[src/rtl/mips_pkg.sv]
// Shared constants and FSM state encoding for the instruction-memory boot loader.
// Ports: none (package).
// The trailing-checksum option is controlled by the IMEM_BOOT_CSUM_EN macro in the loader top.
package mips_pkg;

   localparam int          IMEM_ADDR_W   = 10;
   localparam logic [7:0]  SYNC_BYTE_DEF = 8'h55;

   typedef enum logic [2:0] {
      ST_IDLE,
      ST_CNT_HI,
      ST_CNT_LO,
      ST_DATA,
      ST_CSUM,
      ST_DONE,
      ST_ERR
   } boot_state_t;

endpackage

[src/rtl/imem_boot_loader_if.sv]
// Byte-stream input and instruction-memory write port of the boot loader.
// Ports: rx_data/rx_valid/rx_ready byte handshake; imem_we/imem_addr/imem_wdata word write.
// master = byte source / memory side, slave = loader side.
interface imem_boot_loader_if
   import mips_pkg::*;
#(
   parameter int ADDR_W = IMEM_ADDR_W
);
   logic [7:0]        rx_data;
   logic              rx_valid;
   logic              rx_ready;
   logic              imem_we;
   logic [ADDR_W-1:0] imem_addr;
   logic [31:0]       imem_wdata;

   modport master (
      output rx_data, rx_valid,
      input  rx_ready, imem_we, imem_addr, imem_wdata
   );

   modport slave (
      input  rx_data, rx_valid,
      output rx_ready, imem_we, imem_addr, imem_wdata
   );
endinterface

[src/rtl/imem_boot_loader_word.sv]
// Assembles four accepted bytes into one big-endian 32-bit word.
// Ports: clk, reset, clear (restart at byte 0), byte_valid/byte_data in; word_valid/word_data out.
// word_valid is combinational and coincides with acceptance of the 4th byte.
module boot_word_assembler (
   input  logic        clk,
   input  logic        reset,
   input  logic        clear,
   input  logic        byte_valid,
   input  logic [7:0]  byte_data,
   output logic        word_valid,
   output logic [31:0] word_data
);
   logic [23:0] shift;
   logic [1:0]  byte_cnt;

   // The first byte of a word ends up in bits [31:24].
   assign word_data  = {shift, byte_data};
   assign word_valid = byte_valid && (byte_cnt == 2'd3);

   always_ff @(posedge clk) begin
      if (reset || clear) begin
         shift    <= '0;
         byte_cnt <= '0;
      end else if (byte_valid) begin
         shift    <= {shift[15:0], byte_data};
         byte_cnt <= byte_cnt + 2'd1;
      end
   end
endmodule

[src/rtl/imem_boot_loader.sv]
// Serial-byte boot loader: parses SYNC, 16-bit word count, data words (and an optional XOR
// checksum when IMEM_BOOT_CSUM_EN is defined), writes imem one word per strobe, holds cpu_reset.
// Ports: clk, reset (sync, active-high), bus (slave: byte in, imem write out), cpu_reset, boot_done, boot_err.
module imem_boot_loader
   import mips_pkg::*;
#(
   parameter int         ADDR_W    = IMEM_ADDR_W,
   parameter logic [7:0] SYNC_BYTE = SYNC_BYTE_DEF
) (
   input  logic                clk,
   input  logic                reset,
   imem_boot_loader_if.slave   bus,
   output logic                cpu_reset,
   output logic                boot_done,
   output logic                boot_err
);
   localparam logic [16:0] MAX_WORDS = 17'd1 << ADDR_W;
`ifdef IMEM_BOOT_CSUM_EN
   localparam boot_state_t AFTER_DATA = ST_CSUM;
`else
   localparam boot_state_t AFTER_DATA = ST_DONE;
`endif

   boot_state_t state, state_next;
   logic        rx_ready;
   logic        accept;
   logic        is_sync;
   logic [7:0]  cnt_hi;
   logic [15:0] count_rx;
   logic [15:0] n_words;
   logic [15:0] word_idx;
   logic        last_word;
   logic        word_valid;
   logic [31:0] word_data;

   assign rx_ready     = (state != ST_ERR);
   assign bus.rx_ready = rx_ready;
   assign accept       = bus.rx_valid && rx_ready;
   assign is_sync      = (bus.rx_data == SYNC_BYTE);
   assign count_rx     = {cnt_hi, bus.rx_data};
   assign last_word    = (word_idx == n_words - 16'd1);

   assign boot_done = (state == ST_DONE);
   assign boot_err  = (state == ST_ERR);
   // Without a checksum, DONE is entered alongside the final write strobe; keep the core
   // in reset through that cycle so it is released one cycle after the last write.
   assign cpu_reset = (state != ST_DONE) || bus.imem_we;

   boot_word_assembler u_word (
      .clk        (clk),
      .reset      (reset),
      .clear      (state == ST_CNT_LO),
      .byte_valid (accept && (state == ST_DATA)),
      .byte_data  (bus.rx_data),
      .word_valid (word_valid),
      .word_data  (word_data)
   );

`ifdef IMEM_BOOT_CSUM_EN
   logic [7:0] csum;

   always_ff @(posedge clk) begin
      if (reset) begin
         csum <= '0;
      end else if (accept) begin
         if ((state == ST_IDLE || state == ST_DONE) && is_sync) begin
            csum <= '0;
         end else if (state == ST_CNT_HI || state == ST_CNT_LO || state == ST_DATA) begin
            csum <= csum ^ bus.rx_data;
         end
      end
   end
`endif

   always_ff @(posedge clk) begin
      if (reset) state <= ST_IDLE;
      else       state <= state_next;
   end

   always_comb begin
      state_next = state;
      case (state)
         ST_IDLE:   if (accept && is_sync) state_next = ST_CNT_HI;
         ST_CNT_HI: if (accept) state_next = ST_CNT_LO;
         ST_CNT_LO: begin
            if (accept) begin
               if ({1'b0, count_rx} > MAX_WORDS) state_next = ST_ERR;
               else if (count_rx == 16'd0)       state_next = AFTER_DATA;
               else                              state_next = ST_DATA;
            end
         end
         ST_DATA:   if (word_valid && last_word) state_next = AFTER_DATA;
`ifdef IMEM_BOOT_CSUM_EN
         ST_CSUM: begin
            if (accept) state_next = (bus.rx_data == csum) ? ST_DONE : ST_ERR;
         end
`endif
         ST_DONE:   if (accept && is_sync) state_next = ST_CNT_HI;
         ST_ERR:    state_next = ST_ERR;
         default:   state_next = ST_IDLE;
      endcase
   end

   // Write strobe is registered one cycle behind the 4th byte; the next word needs four
   // more bytes, so a strobe can never be pending when another word completes.
   always_ff @(posedge clk) begin
      if (reset) begin
         cnt_hi         <= '0;
         n_words        <= '0;
         word_idx       <= '0;
         bus.imem_we    <= 1'b0;
         bus.imem_addr  <= '0;
         bus.imem_wdata <= '0;
      end else begin
         bus.imem_we <= word_valid;
         if (word_valid) begin
            bus.imem_addr  <= word_idx[ADDR_W-1:0];
            bus.imem_wdata <= word_data;
            word_idx       <= word_idx + 16'd1;
         end
         if (accept && state == ST_CNT_HI) cnt_hi <= bus.rx_data;
         if (accept && state == ST_CNT_LO) begin
            n_words  <= count_rx;
            word_idx <= '0;
         end
      end
   end
endmodule

[src/flat_wrapper.sv]
// flat-port wrapper written by rule: the top's interface ports become plain ports
module imem_boot_loader_flat import mips_pkg::*;
#(
   parameter int         ADDR_W    = IMEM_ADDR_W,
   parameter logic [7:0] SYNC_BYTE = SYNC_BYTE_DEF
)
  (clk, reset, cpu_reset, boot_done, boot_err, bus_rx_data, bus_rx_valid, bus_rx_ready, bus_imem_we, bus_imem_addr, bus_imem_wdata);
  imem_boot_loader_if #(.ADDR_W(ADDR_W)) bus_i ();
  input  logic clk;
  input  logic reset;
  output logic cpu_reset;
  output logic boot_done;
  output logic boot_err;
  input wire logic [$bits(bus_i.rx_data)-1:0] bus_rx_data;
  input wire logic [$bits(bus_i.rx_valid)-1:0] bus_rx_valid;
  output wire logic [$bits(bus_i.rx_ready)-1:0] bus_rx_ready;
  output wire logic [$bits(bus_i.imem_we)-1:0] bus_imem_we;
  output wire logic [$bits(bus_i.imem_addr)-1:0] bus_imem_addr;
  output wire logic [$bits(bus_i.imem_wdata)-1:0] bus_imem_wdata;
  assign bus_i.rx_data = bus_rx_data;
  assign bus_i.rx_valid = bus_rx_valid;
  assign bus_rx_ready = bus_i.rx_ready;
  assign bus_imem_we = bus_i.imem_we;
  assign bus_imem_addr = bus_i.imem_addr;
  assign bus_imem_wdata = bus_i.imem_wdata;
  imem_boot_loader #(.ADDR_W(ADDR_W), .SYNC_BYTE(SYNC_BYTE)) u_core (.clk(clk), .reset(reset), .bus(bus_i), .cpu_reset(cpu_reset), .boot_done(boot_done), .boot_err(boot_err));
endmodule
[config.mk]
export PLATFORM = asap7
export DESIGN_NAME = imem_boot_loader_flat
export DESIGN_NICKNAME = d
export VERILOG_FILES = /design/src/rtl/mips_pkg.sv /design/src/rtl/imem_boot_loader_if.sv /design/src/rtl/imem_boot_loader_word.sv /design/src/rtl/imem_boot_loader.sv /design/src/flat_wrapper.sv
export SDC_FILE = /design/constraint.sdc
export NUM_CORES = 1
export LEC_CHECK = 0
export BUFFER_PORTS_ARGS = -buffer_cell BUFx2_ASAP7_75t_R
export CORE_MARGIN = 1.5
export CORE_UTILIZATION = 55
export CORNER = BC
export CTS_BUF_LIST = BUFx4_ASAP7_75t_R BUFx8_ASAP7_75t_R BUFx16f_ASAP7_75t_R
export CTS_CLUSTER_DIAMETER = 50
export CTS_CLUSTER_SIZE = 10
export DETAILED_ROUTE_END_ITERATION = 10
export GPL_TIMING_DRIVEN = 0
export HOLD_SLACK_MARGIN = 10.0
export PLACE_DENSITY_LB_ADDON = 0.05
export SLEW_MARGIN = 20
export SYNTH_ARGS = -nofsm -noshare
export SYNTH_HDL_FRONTEND = slang
export SYNTH_SLANG_ARGS = --single-unit
[constraint.sdc]
# times in ps, capacitances in fF
create_clock -name clk -period 282 [get_ports clk]
set_input_delay 28.2 -clock clk [delete_from_list [all_inputs] [get_ports clk]]
set_output_delay 28.2 -clock clk [all_outputs]
set_load 2 [all_outputs]
After elaboration in Yosys (flattened, before gate mapping). Cells that the tools add are included.

Add/sub/neg operators: 3. $lt $le $gt $ge: 1. Equal/unequal tests: 14. Multiplexer cells: 7. Reduce and logical (&&, ||, !) cells: 14.

Operator list (number): 2-to-1 mux 3 bit (6); adder 16 x 1 -> 16 bit (second input constant) (1); == test 16 bit (1); > comparator 16 x 11 -> 1 bit (second input constant) (1); zero test 16 bit (1); subtractor 16 x 1 -> 16 bit (second input constant) (1); one-hot mux 3 bit (5 select lines) (1); == test 8 x 7 -> 1 bit (second input constant) (1); logical AND 1 bit (7); == test 3 x 2 -> 1 bit (second input constant) (2); == test 3 bit (second input constant) (2); != test 2 x 1 -> 1 bit (second input constant) (3); != test 3 bit (second input constant) (2); AND reduction 4 bit (1); OR reduction 2 bit (2); == test 3 x 1 -> 1 bit (second input constant) (1); zero test 3 bit (1); adder 2 x 1 -> 2 bit (second input constant) (1); == test 2 bit (second input constant) (1); logical OR 1 bit (2); != test 2 bit (second input constant) (1).

Register bits after elaboration: 112. Output and inout bits: 47. Logic and storage cells: 48.

Logic depth before layout (Yosys ltp). Gate-level depths: netlist of the first run.

Depth after elaboration: 7. Depth in mapped cells: 8. Gate-level depth less buffers: 6.

Cells and area by module. From an unflattened synthesis of the first run, not the netlist that was laid out.

Cell total of the unflattened synthesis: 597. Area, all modules: 76.953 um2.

Modules (own cells, without submodules): imem_boot_loader (times used 1, cells each 474, area each 60.901 um2); boot_word_assembler (times used 1, cells each 123, area each 16.053 um2).

Worst setup path before layout of the first run. Ideal clock, no wire load.

Path type: register to register. Start: reg u_core.state[2]. End: reg u_core.word_idx[15]. Library setup time: 14.9 ps. Data arrival time: 225.2 ps. Data required time: 267.1 ps. Path slack: 41.9 ps. Stages on the path, launching flop included: 9. Path buffers: 2. Clock period less this slack: 240.1 ps. Cells stage by stage: DFFHQNx1 -> BUFx6f -> INVx4 -> OR5x1 -> BUFx3 -> OR5x1 -> OR5x1 -> XOR2x2 -> AND2x4.

Word-level cells in the longest chain between the ends: 4. Elaborated cells on any way between the ends: 8. Classes of those cells: 3 x eq/ne; 5 x reduce/logical.

RTL lines: start, declared (RTL line imem_boot_loader.sv:24) `boot_state_t state, state_next;`; start signal, assigned (RTL line imem_boot_loader.sv:77) `else state <= state_next;`; != test 3 bit (RTL line imem_boot_loader.sv:36) `assign rx_ready = (state != ST_ERR);`; logical AND 1 bit (RTL line imem_boot_loader.sv:38) `assign accept = bus.rx_valid && rx_ready;`; logical AND 1 bit, on equally long branches (RTL line imem_boot_loader.sv:122, imem_boot_loader.sv:53); OR reduction 2 bit (no line) / logical AND 1 bit (equally long branches); end signal, assigned (RTL line imem_boot_loader.sv:119) `word_idx <= word_idx + 16'd1;`; end, declared (RTL line imem_boot_loader.sv:31) `logic [15:0] word_idx;`.

Several ways; a longest one is shown, not always the timed one. A chain may end at the register's enable or synchronous reset.

Final worst setup path of the first run. Same ends and word-level chain as after synthesis.

==> out/qor.csv, run 1 <==
stage,metric,value,unit
placed_design,dp_hpwl,1200,um
yosys,syn_nets,607,
floorplanning,coreArea,138,um2
sta,min_period,257,ps
sta,finalCritPeriodShare,0.913,
route,drt-initial-drc-count,191,
yosys,netlist_area,78.3,um2
critical_path,path_buf_inv,3,
floorplanning,die_area,223,um2
hold_path,hp-class,primary input to flop,
yosys,async_flop_share,0,
yosys,synth_comb_area_leader,simple AND/OR/NAND/NOR gates,
clock_network,clockBufferDepth,2,
power,clkPwrFrac,0.199,
global_route,grt.m3_usage,0.160,
route,drc_errors,0,
route,ant_nets,0,
clock_network,cts_tree,built,
power,p_per_area,17700,nW/um2
floorplanning,initial_core_util,0.568,
power,pwr-share-comb,0.348,
sta,slew_headroom,0.801,
yosys,syn_area_per_cell,0.131,um2
global_route,grt_start_max_net_pins,19,
route,vias,5673,
route,via_per_inst,7.42,
floorplanning,num_rows,43,
global_route,overflow,0,
floorplanning,die_h,14.9,um
critical_path,worstPathArrival,300,ps
floorplanning,ioPinCount,58,
layout,final_nets,685,
critical_path,critPathTopFamily,simple AND/OR/NAND/NOR gates,
layout,syn2layout_area_growth,11.7,%
layout,most-common-layout-cells,"DFFHQNx1 (112), BUFx2 (103), OA211x2 (94)",
global_route,use_m4,0.0217,
global_route,grt_usage,0.0862,
global_route,grt.busiest_layer,M2,
critical_path,worstPathCellList,BUFx6f > INVx4 > OR5x1 > BUFx3 > OR5x1 > OR5x1 > XOR2x2 > AND2x4,
global_route,grt_pass1_vias,5088,
yosys,yosysSeqAreaShare,0.417,
yosys,synth_compound_area_frac,0.208,
global_route,grt_first_pass_wirelength,2540,um
critical_path,critPathKind,flop to flop,
placed_design,io_buffers,57,
hold_path,holdPathEnd,u_core.cnt_hi[1],
critical_path,startpoint_type,flop,
yosys,synthAdderAreaFrac,0,
hold_path,min_from,bus_rx_data[1],
critical_path,cp.required,325,ps
power,p_seq_frac,0.453,
critical_path,r2r_start,u_core.state[2],
critical_path,cp-end-kind,flop,
route,post_drt_wl_per_cell,2.08,um
sta,clock.fmax,3890,MHz
sta,setup_tns,0,ps
hold_path,hold_depth,3,
route,first_pass_iters,4,
yosys,ys_ff_latch,112,
yosys,synthXorXnorAreaFrac,0.0533,
power,switchingPower,493,uW
sta,rsz0062_at_grt,no,
yosys,yosysUniqueCellTypes,34,
sta,slew_violations,0,
clock_network,cts_root_buffer,BUFx4,
yosys,synth-main-ff-cell,DFFHQNx1,
critical_path,crit_path_frequent_cell,OR5x1,
clock_network,numCtsBuffers,9,
clock_network,clkSinkCount,112,
critical_path,critPathSlowestCell,OR5x1,
critical_path,r2r-end,u_core.word_idx[15],
critical_path,path_depth,8,
power,internal-power,1060,uW
power,power_leakage,0.0603,uW
clock_network,post_cts_resized,0,
yosys,yosys_warnings,1,
clock_network,htree_levels,3,
critical_path,critPathMaxStageDelay,48,ps
sta,setup_slack,24.6,ps
sta,fin_skew,3.79,ps
yosys,syn_inst,596,
clock_network,clk_pin_slew_worst_paths,24,ps
critical_path,crit_path_max_fanout,10,
placed_design,post-place-ws,26.0,ps
yosys,yosys.area_share.simple,0.226,
layout,final_common_cell,DFFHQNx1,
floorplanning,die_w,14.9,um
critical_path,reg2reg_setup_slack,25,ps
global_route,gr-usage-m2,0.216,
layout,drive_above_1_share,0.415,
power,switching_share,0.318,
critical_path,reg2reg_depth,8,
placed_design,place.gp.congestion,0.537,
sta,tightest_slew,63.6,ps
run_status,outcome,"complete, no violations",
clock_network,clock_latency,51,ps
sta,hold_viol,0,
layout,antennaDiodeCount,0,
flow_run,max_cap_violations,0,
route,routed_wl,1590,um
sta,setup_violations,0,
power,peakVddDrop,8.25,mV
## per-stage QoR
step	instances	hold WS [ps]	total power, uW	utilization	cell area [um2]
2_1_floorplan	596	24.5	1200	-	78.3
3_3_place_gp	739	45.3	1250	0.616	85.0
4_1_cts	765	12.0	1550	0.634	87.4
3_5_place_dp	739	45.5	1260	0.616	85.0
6_report	765	13.0	1550	0.634	87.4
5_1_grt	765	10.7	1590	0.634	87.4
## metal layers
metal  wire length, um  share of wire
M2                 682           0.43
M3                 718           0.45
M4                 158          0.099
M5                  30          0.019
M6                   0              0
M7                   0              0
## power by group through the flow
stage / combinational (uW) / sequential [uW] / clock [uW]
after detailed placement: 531 / 727 / 0
after global placement: 526 / 727 / 0
after floorplan: 480 / 722 / 0
final: 539 / 702 / 308
after global routing: 559 / 705 / 326
after CTS: 536 / 701 / 310
## worst min-delay path: stages
cell     delay, ps
BUFx2           10
BUFx2           16
OA211x2         23
## timing repair
action | in CTS | in global routing
hold buffers | 10 | 0
setup buffers | 0 | 0
endpoints found under the hold margin | 25 | 0
setup endpoints to repair | 0 | 0
## logic make-up after synthesis
family,count (synthesis)
simple gates,187
compound gates,141
buf+inv,130
flops,112
xor+xnor,26
## area by class of cell
cell class	count	area [um2]
plain buffers	45	3.70
clock buffers	10	1.02
clock inverters	6	0.729
fillers	762	50.5
inverters	85	3.76
multi-input cells	354	38.2
flip-flops and latches	112	32.7
well taps	86	2.51
repair buffers	67	4.88
## state kept, by name (all words and copies together) (netlist names)
name / cells
u_core.n_words: 16
u_core.state: 3
u_core.word_idx: 16
u_core.u_word.byte_cnt: 2
u_core.bus.imem_addr: 10
u_core.cnt_hi: 8
u_core.u_word.shift: 24
u_core.bus.imem_we: 1
u_core.bus.imem_wdata: 32
## synth_stat cells (6+ instances only)
| cell | n | area (um2) |
|---|---|---|
| OR5x1 | 9 | 1.05 |
| AND3x1 | 21 | 1.84 |
| AO21x1 | 22 | 1.92 |
| OA211x2 | 94 | 11.0 |
| XNOR2x2 | 16 | 2.57 |
| AND2x2 | 9 | 0.787 |
| NOR2x1 | 6 | 0.525 |
| BUFx2 | 36 | 2.62 |
| NAND2x1 | 60 | 5.25 |
| OA21x2 | 6 | 0.612 |
| OR2x2 | 10 | 0.875 |
| OR4x1 | 10 | 1.02 |
| OR3x1 | 41 | 3.59 |
| OAI21x1 | 7 | 0.816 |
| XOR2x2 | 10 | 1.60 |
| INVx1 | 84 | 3.67 |
| DFFHQNx1 | 112 | 32.7 |
| AND4x1 | 6 | 0.612 |
## worst max-delay path by stage
stage | startpoint | to | slack [ps]
detailed placement | bus_rx_valid | u_core.word_idx[15] | 26
CTS | u_core.state[2] | u_core.word_idx[15] | 27
global placement | u_core.state[2] | u_core.word_idx[15] | 27
global route | u_core.state[2] | u_core.word_idx[15] | 20
finish | u_core.state[2] | u_core.word_idx[15] | 25
floorplan | u_core.state[2] | u_core.word_idx[15] | 42
Note: power is estimated with default switching activity, not from simulation.
==> run 2, diff against run 1 <==
--- a/config.mk
+++ b/config.mk
@@ -7,7 +7,7 @@
 export LEC_CHECK = 0
 export BUFFER_PORTS_ARGS = -buffer_cell BUFx2_ASAP7_75t_R
 export CORE_MARGIN = 1.5
-export CORE_UTILIZATION = 55
+export CORE_UTILIZATION = 60
 export CORNER = BC
 export CTS_BUF_LIST = BUFx4_ASAP7_75t_R BUFx8_ASAP7_75t_R BUFx16f_ASAP7_75t_R
 export CTS_CLUSTER_DIAMETER = 50
==> run 2 against run 1 <==
Effect of this change: sequential power about the same; power rose by 1.8%; global-route usage is 0.57 points higher; worst hold slack better by 1.2 ps; flip-flop and latch count is the same; die area decreased by 6.7%; critical path type unchanged; largest power group unchanged.
==> out/qor.csv, run 2 (synthesis gave the netlist of run 1 again) <==
stage,metric,value,unit
critical_path,cp-end-kind,flop,
route,first_pass_iters,4,
global_route,grt_start_max_net_pins,19,
global_route,overflow,0,
placed_design,placed_cell_area,84.8,um2
layout,largest_reg_flops,32,
layout,syn2layout_area_growth,11.8,%
route,route.m4.wl,166,um
global_route,use_m4,0.0283,
sta,tightest_slew,65.3,ps
sta,setup_violations,0,
route,drt-initial-drc-count,118,
placed_design,io_buffers,57,
clock_network,cts_tree,built,
hold_path,hp-class,primary input to flop,
clock_network,cts_hold_buf,10,
critical_path,critPathMaxStageDelay,48,ps
layout,most-common-layout-cells,"DFFHQNx1 (112), BUFx2 (103), OA211x2 (94)",
power,power_leakage,0.0605,uW
sta,min_period,257,ps
sta,finalCritPeriodShare,0.911,
sta,slew_headroom,0.796,
power,p_per_area,18000,nW/um2
clock_network,clockBufferDepth,2,
clock_network,post_cts_resized,0,
placed_design,dp_hpwl,1180,um
layout,final_nets,685,
global_route,gr-usage-m2,0.229,
clock_network,numCtsBuffers,9,
route,wl_m2,659,um
run_status,outcome,"complete, no violations",
floorplanning,coreArea,126,um2
global_route,grt_usage,0.0919,
sta,slew_violations,0,
route,post_drt_wl_per_cell,2.06,um
route,vias,5580,
critical_path,worstPathArrival,299,ps
floorplanning,ioPinCount,58,
floorplanning,initial_core_util,0.621,
layout,antennaDiodeCount,0,
sta,clock.fmax,3890,MHz
critical_path,crit_path_max_fanout,10,
floorplanning,die_h,14.4,um
route,ant_nets,0,
clock_network,cts_setup_buffers,0,
route,m3WireLength,714,um
flow_run,max_cap_violations,0,
global_route,grt_first_pass_wirelength,2500,um
critical_path,critPathKind,flop to flop,
clock_network,clkSinkCount,112,
clock_network,cts_root_buffer,BUFx4,
layout,drive_above_1_share,0.414,
critical_path,worstPathCellList,BUFx6f > INVx4 > OR5x1 > BUFx3 > OR5x1 > OR5x1 > XOR2x2 > AND2x4,
global_route,grt.m3_usage,0.170,
critical_path,startpoint_type,flop,
power,peakVddDrop,7.00,mV
route,via_per_inst,7.34,
critical_path,critPathSlowestCell,OR5x1,
clock_network,htree_levels,3,
critical_path,crit_path_frequent_cell,OR5x1,
layout,final_area,87.5,um2
floorplanning,die_w,14.4,um
floorplanning,die_area,208,um2
layout,final_common_cell,DFFHQNx1,
layout,largest-register,u_core.bus.imem_wdata,
clock_network,clk_pin_slew_worst_paths,24,ps
critical_path,reg2reg_setup_slack,25,ps
sta,hold_viol,0,
route,routed_wl,1570,um
sta,fin_skew,4.17,ps
clock_network,clock_latency,51,ps
route,drc_errors,0,
sta,setup_tns,0,ps
global_route,grt_pass1_vias,5029,
layout,top_regs,"u_core.bus.imem_wdata (32), u_core.u_word.shift (24)",
critical_path,cp.required,324,ps
floorplanning,num_rows,41,
sta,fin_hold_ws,14.1,ps
placed_design,place.gp.congestion,0.552,
sta,rsz0062_at_grt,no,
global_route,grt.busiest_layer,M2,
-- run 2: worst paths after layout --
check                         endpoint  depth (start not counted)                      start
min reg2reg  u_core.u_word.byte_cnt[0]                          2  u_core.u_word.byte_cnt[0]
max                u_core.word_idx[15]                          8            u_core.state[2]
min                   u_core.cnt_hi[5]                          3             bus_rx_data[5]
max reg2reg        u_core.word_idx[15]                          8            u_core.state[2]
-- run 2: critical path: cells and delay by family (launching register included) --
family                 cells  cell delay, ps
XOR/XNOR                   1              28
buffers and inverters      3              45
flip-flops                 1              42
AND/OR/NAND/NOR            4             129
-- run 2: routing by layer --
layer | up-vias | part of all wire
M2 | 3010 | 0.42
M7 | - | 0
M5 | 0 | 0.016
M6 | 0 | 0
M4 | 30 | 0.11
M1 | 2208 | -
M3 | 332 | 0.46
-- run 2: power by group --
group | switching (uW) | total [uW] | leakage, uW | internal, uW
Sequential | 38.9 | 702 | 0.0185 | 663
Clock | 208 | 338 | 0.00143 | 130
Combinational | 243 | 536 | 0.0407 | 293
Total | 490 | 1580 | 0.0605 | 1090
-- run 2: stage by stage --
stage,worst slack [ps],power [uW],utilization,std cells
after floorplan,41.9,1200,-,596
after global routing,21.8,1620,0.694,760
final,25.2,1580,0.694,760
after CTS,28.0,1570,0.694,760
after global placement,26.8,1250,0.673,735
after detailed placement,27.3,1260,0.673,735
-- run 2: layout make-up --
class | count | area (um2)
Fill cell | 660 | 38.6
Multi-Input combinational cell | 354 | 38.2
Sequential cell | 112 | 32.7
Timing Repair Buffer | 67 | 4.88
Inverter | 85 | 3.76
Buffer | 45 | 3.70
Tap cell | 82 | 2.39
Clock buffer | 11 | 1.34
Clock inverter | 4 | 0.627
==> run 3, diff against run 2 <==
--- a/config.mk
+++ b/config.mk
@@ -16,6 +16,7 @@
 export GPL_TIMING_DRIVEN = 0
 export HOLD_SLACK_MARGIN = 10.0
 export PLACE_DENSITY_LB_ADDON = 0.05
+export RECOVER_POWER = 100
 export SLEW_MARGIN = 20
 export SYNTH_ARGS = -nofsm -noshare
 export SYNTH_HDL_FRONTEND = slang
==> run 3 against run 2 <==
Effect of this change: sequential power hardly changed; worst setup slack worse by 7.6 ps; critical path depth unchanged; flip-flop and latch count unchanged; worst hold slack better by 0.16 ps; global-route usage unchanged; non-clock buffer count unchanged; design area down 0.38%; first-iteration DRC count is 10% higher; maximum frequency decreased by 2.9%; critical path type unchanged.
==> out/qor.csv, run 3 (synthesis gave the netlist of run 1 again) <==
stage,metric,value,unit
run_status,outcome,"complete, no violations",
sta,setup_violations,0,
placed_design,post-place-ws,27.3,ps
placed_design,dpl.cell_count,735,
sta,hold_viol,0,
sta,slew_violations,0,
clock_network,htree_levels,3,
route,ant_nets,0,
clock_network,cts_setup_buffers,0,
layout,top_regs,"u_core.bus.imem_wdata (32), u_core.u_word.shift (24)",
flow_run,max_cap_violations,0,
route,routed_wl,1560,um
layout,largest-register,u_core.bus.imem_wdata,
sta,clock.fmax,3780,MHz
global_route,grt_start_max_net_pins,19,
placed_design,dp_hpwl,1180,um
floorplanning,coreArea,126,um2
route,post_drt_wl_per_cell,2.06,um
power,power_leakage,0.0601,uW
floorplanning,initial_core_util,0.621,
critical_path,reg2reg_depth,8,
layout,largest_reg_flops,32,
critical_path,worstPathArrival,307,ps
clock_network,cts_tree,built,
clock_network,cts_root_buffer,BUFx4,
clock_network,clkSinkCount,112,
layout,antennaDiodeCount,0,
sta,slew_headroom,0.796,
layout,syn2layout_area_growth,11.4,%
clock_network,clockBufferDepth,2,
layout,final_nets,685,
sta,min_period,264,ps
route,drc_errors,0,
route,m3WireLength,713,um
critical_path,startpoint_type,flop,
placed_design,io_buffers,57,
global_route,grt_pass1_vias,5029,
layout,drive_above_1_share,0.413,
clock_network,numCtsBuffers,9,
sta,tightest_slew,65.4,ps
floorplanning,num_rows,41,
critical_path,cp.required,324,ps
route,vias,5621,
layout,fill_cells,666,
floorplanning,ioPinCount,58,
sta,setup_tns,0,ps
sta,fin_skew,4.50,ps
power,p_per_area,17900,nW/um2
route,highest_layer,M5,
layout,layoutNonFillerInstCount,760,
clock_network,post_cts_resized,0,
placed_design,place.gp.congestion,0.552,
critical_path,critPathKind,flop to flop,
critical_path,crit_path_max_fanout,10,
floorplanning,die_area,208,um2
layout,final_common_cell,DFFHQNx1,
layout,most-common-layout-cells,"DFFHQNx1 (112), BUFx2 (106), OA211x2 (94)",
critical_path,cp-end-kind,flop,
power,peakVddDrop,6.95,mV
sta,setup_slack,17.6,ps
sta,rsz0062_at_grt,no,
hold_path,hp-class,primary input to flop,
route,wl_m2,653,um
route,first_pass_iters,4,
clock_network,clk_pin_slew_worst_paths,24,ps
hold_path,hold_depth,4,
global_route,overflow,0,
global_route,grt_usage,0.0919,
sta,finalCritPeriodShare,0.938,
route,drt-initial-drc-count,130,
clock_network,clock_latency,51,ps
route,via_per_inst,7.40,
route,route.m4.wl,170,um
global_route,grt_first_pass_wirelength,2500,um
floorplanning,die_h,14.4,um
floorplanning,die_w,14.4,um
==> run 3: final cells by class <==
type,instances,area (um2),area share
buffer,45,3.54,0.0406
clock buffer,11,1.34,0.0154
clock inverter,4,0.627,0.00719
inverter,85,3.76,0.0431
multi-input combinational,354,38.0,0.436
sequential,112,32.7,0.375
tap,82,2.39,0.0274
timing repair buffer,67,4.88,0.0560
==> run 3: layer usage <==
layer / track usage / vias up
M4: 0.0283 / 32
M1: - / 2208
M2: 0.229 / 3035
M6: 0 / 0
M3: 0.170 / 346
M7: 0 / -
M5: 0.0229 / 0
==> run 3: metrics by stage <==
| step | total power (uW) | hold slack [ps] | util | cell area [um2] |
|---|---|---|---|---|
| 6_report | 1560 | 14.3 | 0.691 | 87.2 |
| 3_3_place_gp | 1250 | 44.7 | 0.673 | 84.8 |
| 5_1_grt | 1600 | 11.3 | 0.691 | 87.2 |
| 3_5_place_dp | 1260 | 44.6 | 0.673 | 84.8 |
| 4_1_cts | 1570 | 12.3 | 0.694 | 87.5 |
| 2_1_floorplan | 1200 | 24.5 | - | 78.3 |
==> run 3: power breakdown <==
| part | internal, uW | switching (uW) | total (uW) |
|---|---|---|---|
| Clock | 130 | 208 | 338 |
| Sequential | 663 | 37.8 | 701 |
| Combinational | 282 | 242 | 523 |
==> run 3: what timing repair did <==
item                       in CTS  in global routing
hold buffers                   10                  0
setup endpoints to repair       0                  0
hold endpoints to repair       25                  0
==> run 3: worst paths after layout <==
path,from,to,slack (ps)
max reg2reg,u_core.state[2],u_core.word_idx[15],18
max,u_core.state[2],u_core.word_idx[15],18
min reg2reg,u_core.u_word.byte_cnt[0],u_core.u_word.byte_cnt[0],47
min,reset,u_core.bus.imem_addr[0],14
==> run 3: critical path, cell delays in order (launching register included) <==
cell	delay, ps
DFFHQNx1	38
BUFx2	25
INVx4	10
OR5x1	27
BUFx3	20
OR5x1	48
OR5x1	41
XOR2x2	28
AND2x4	13
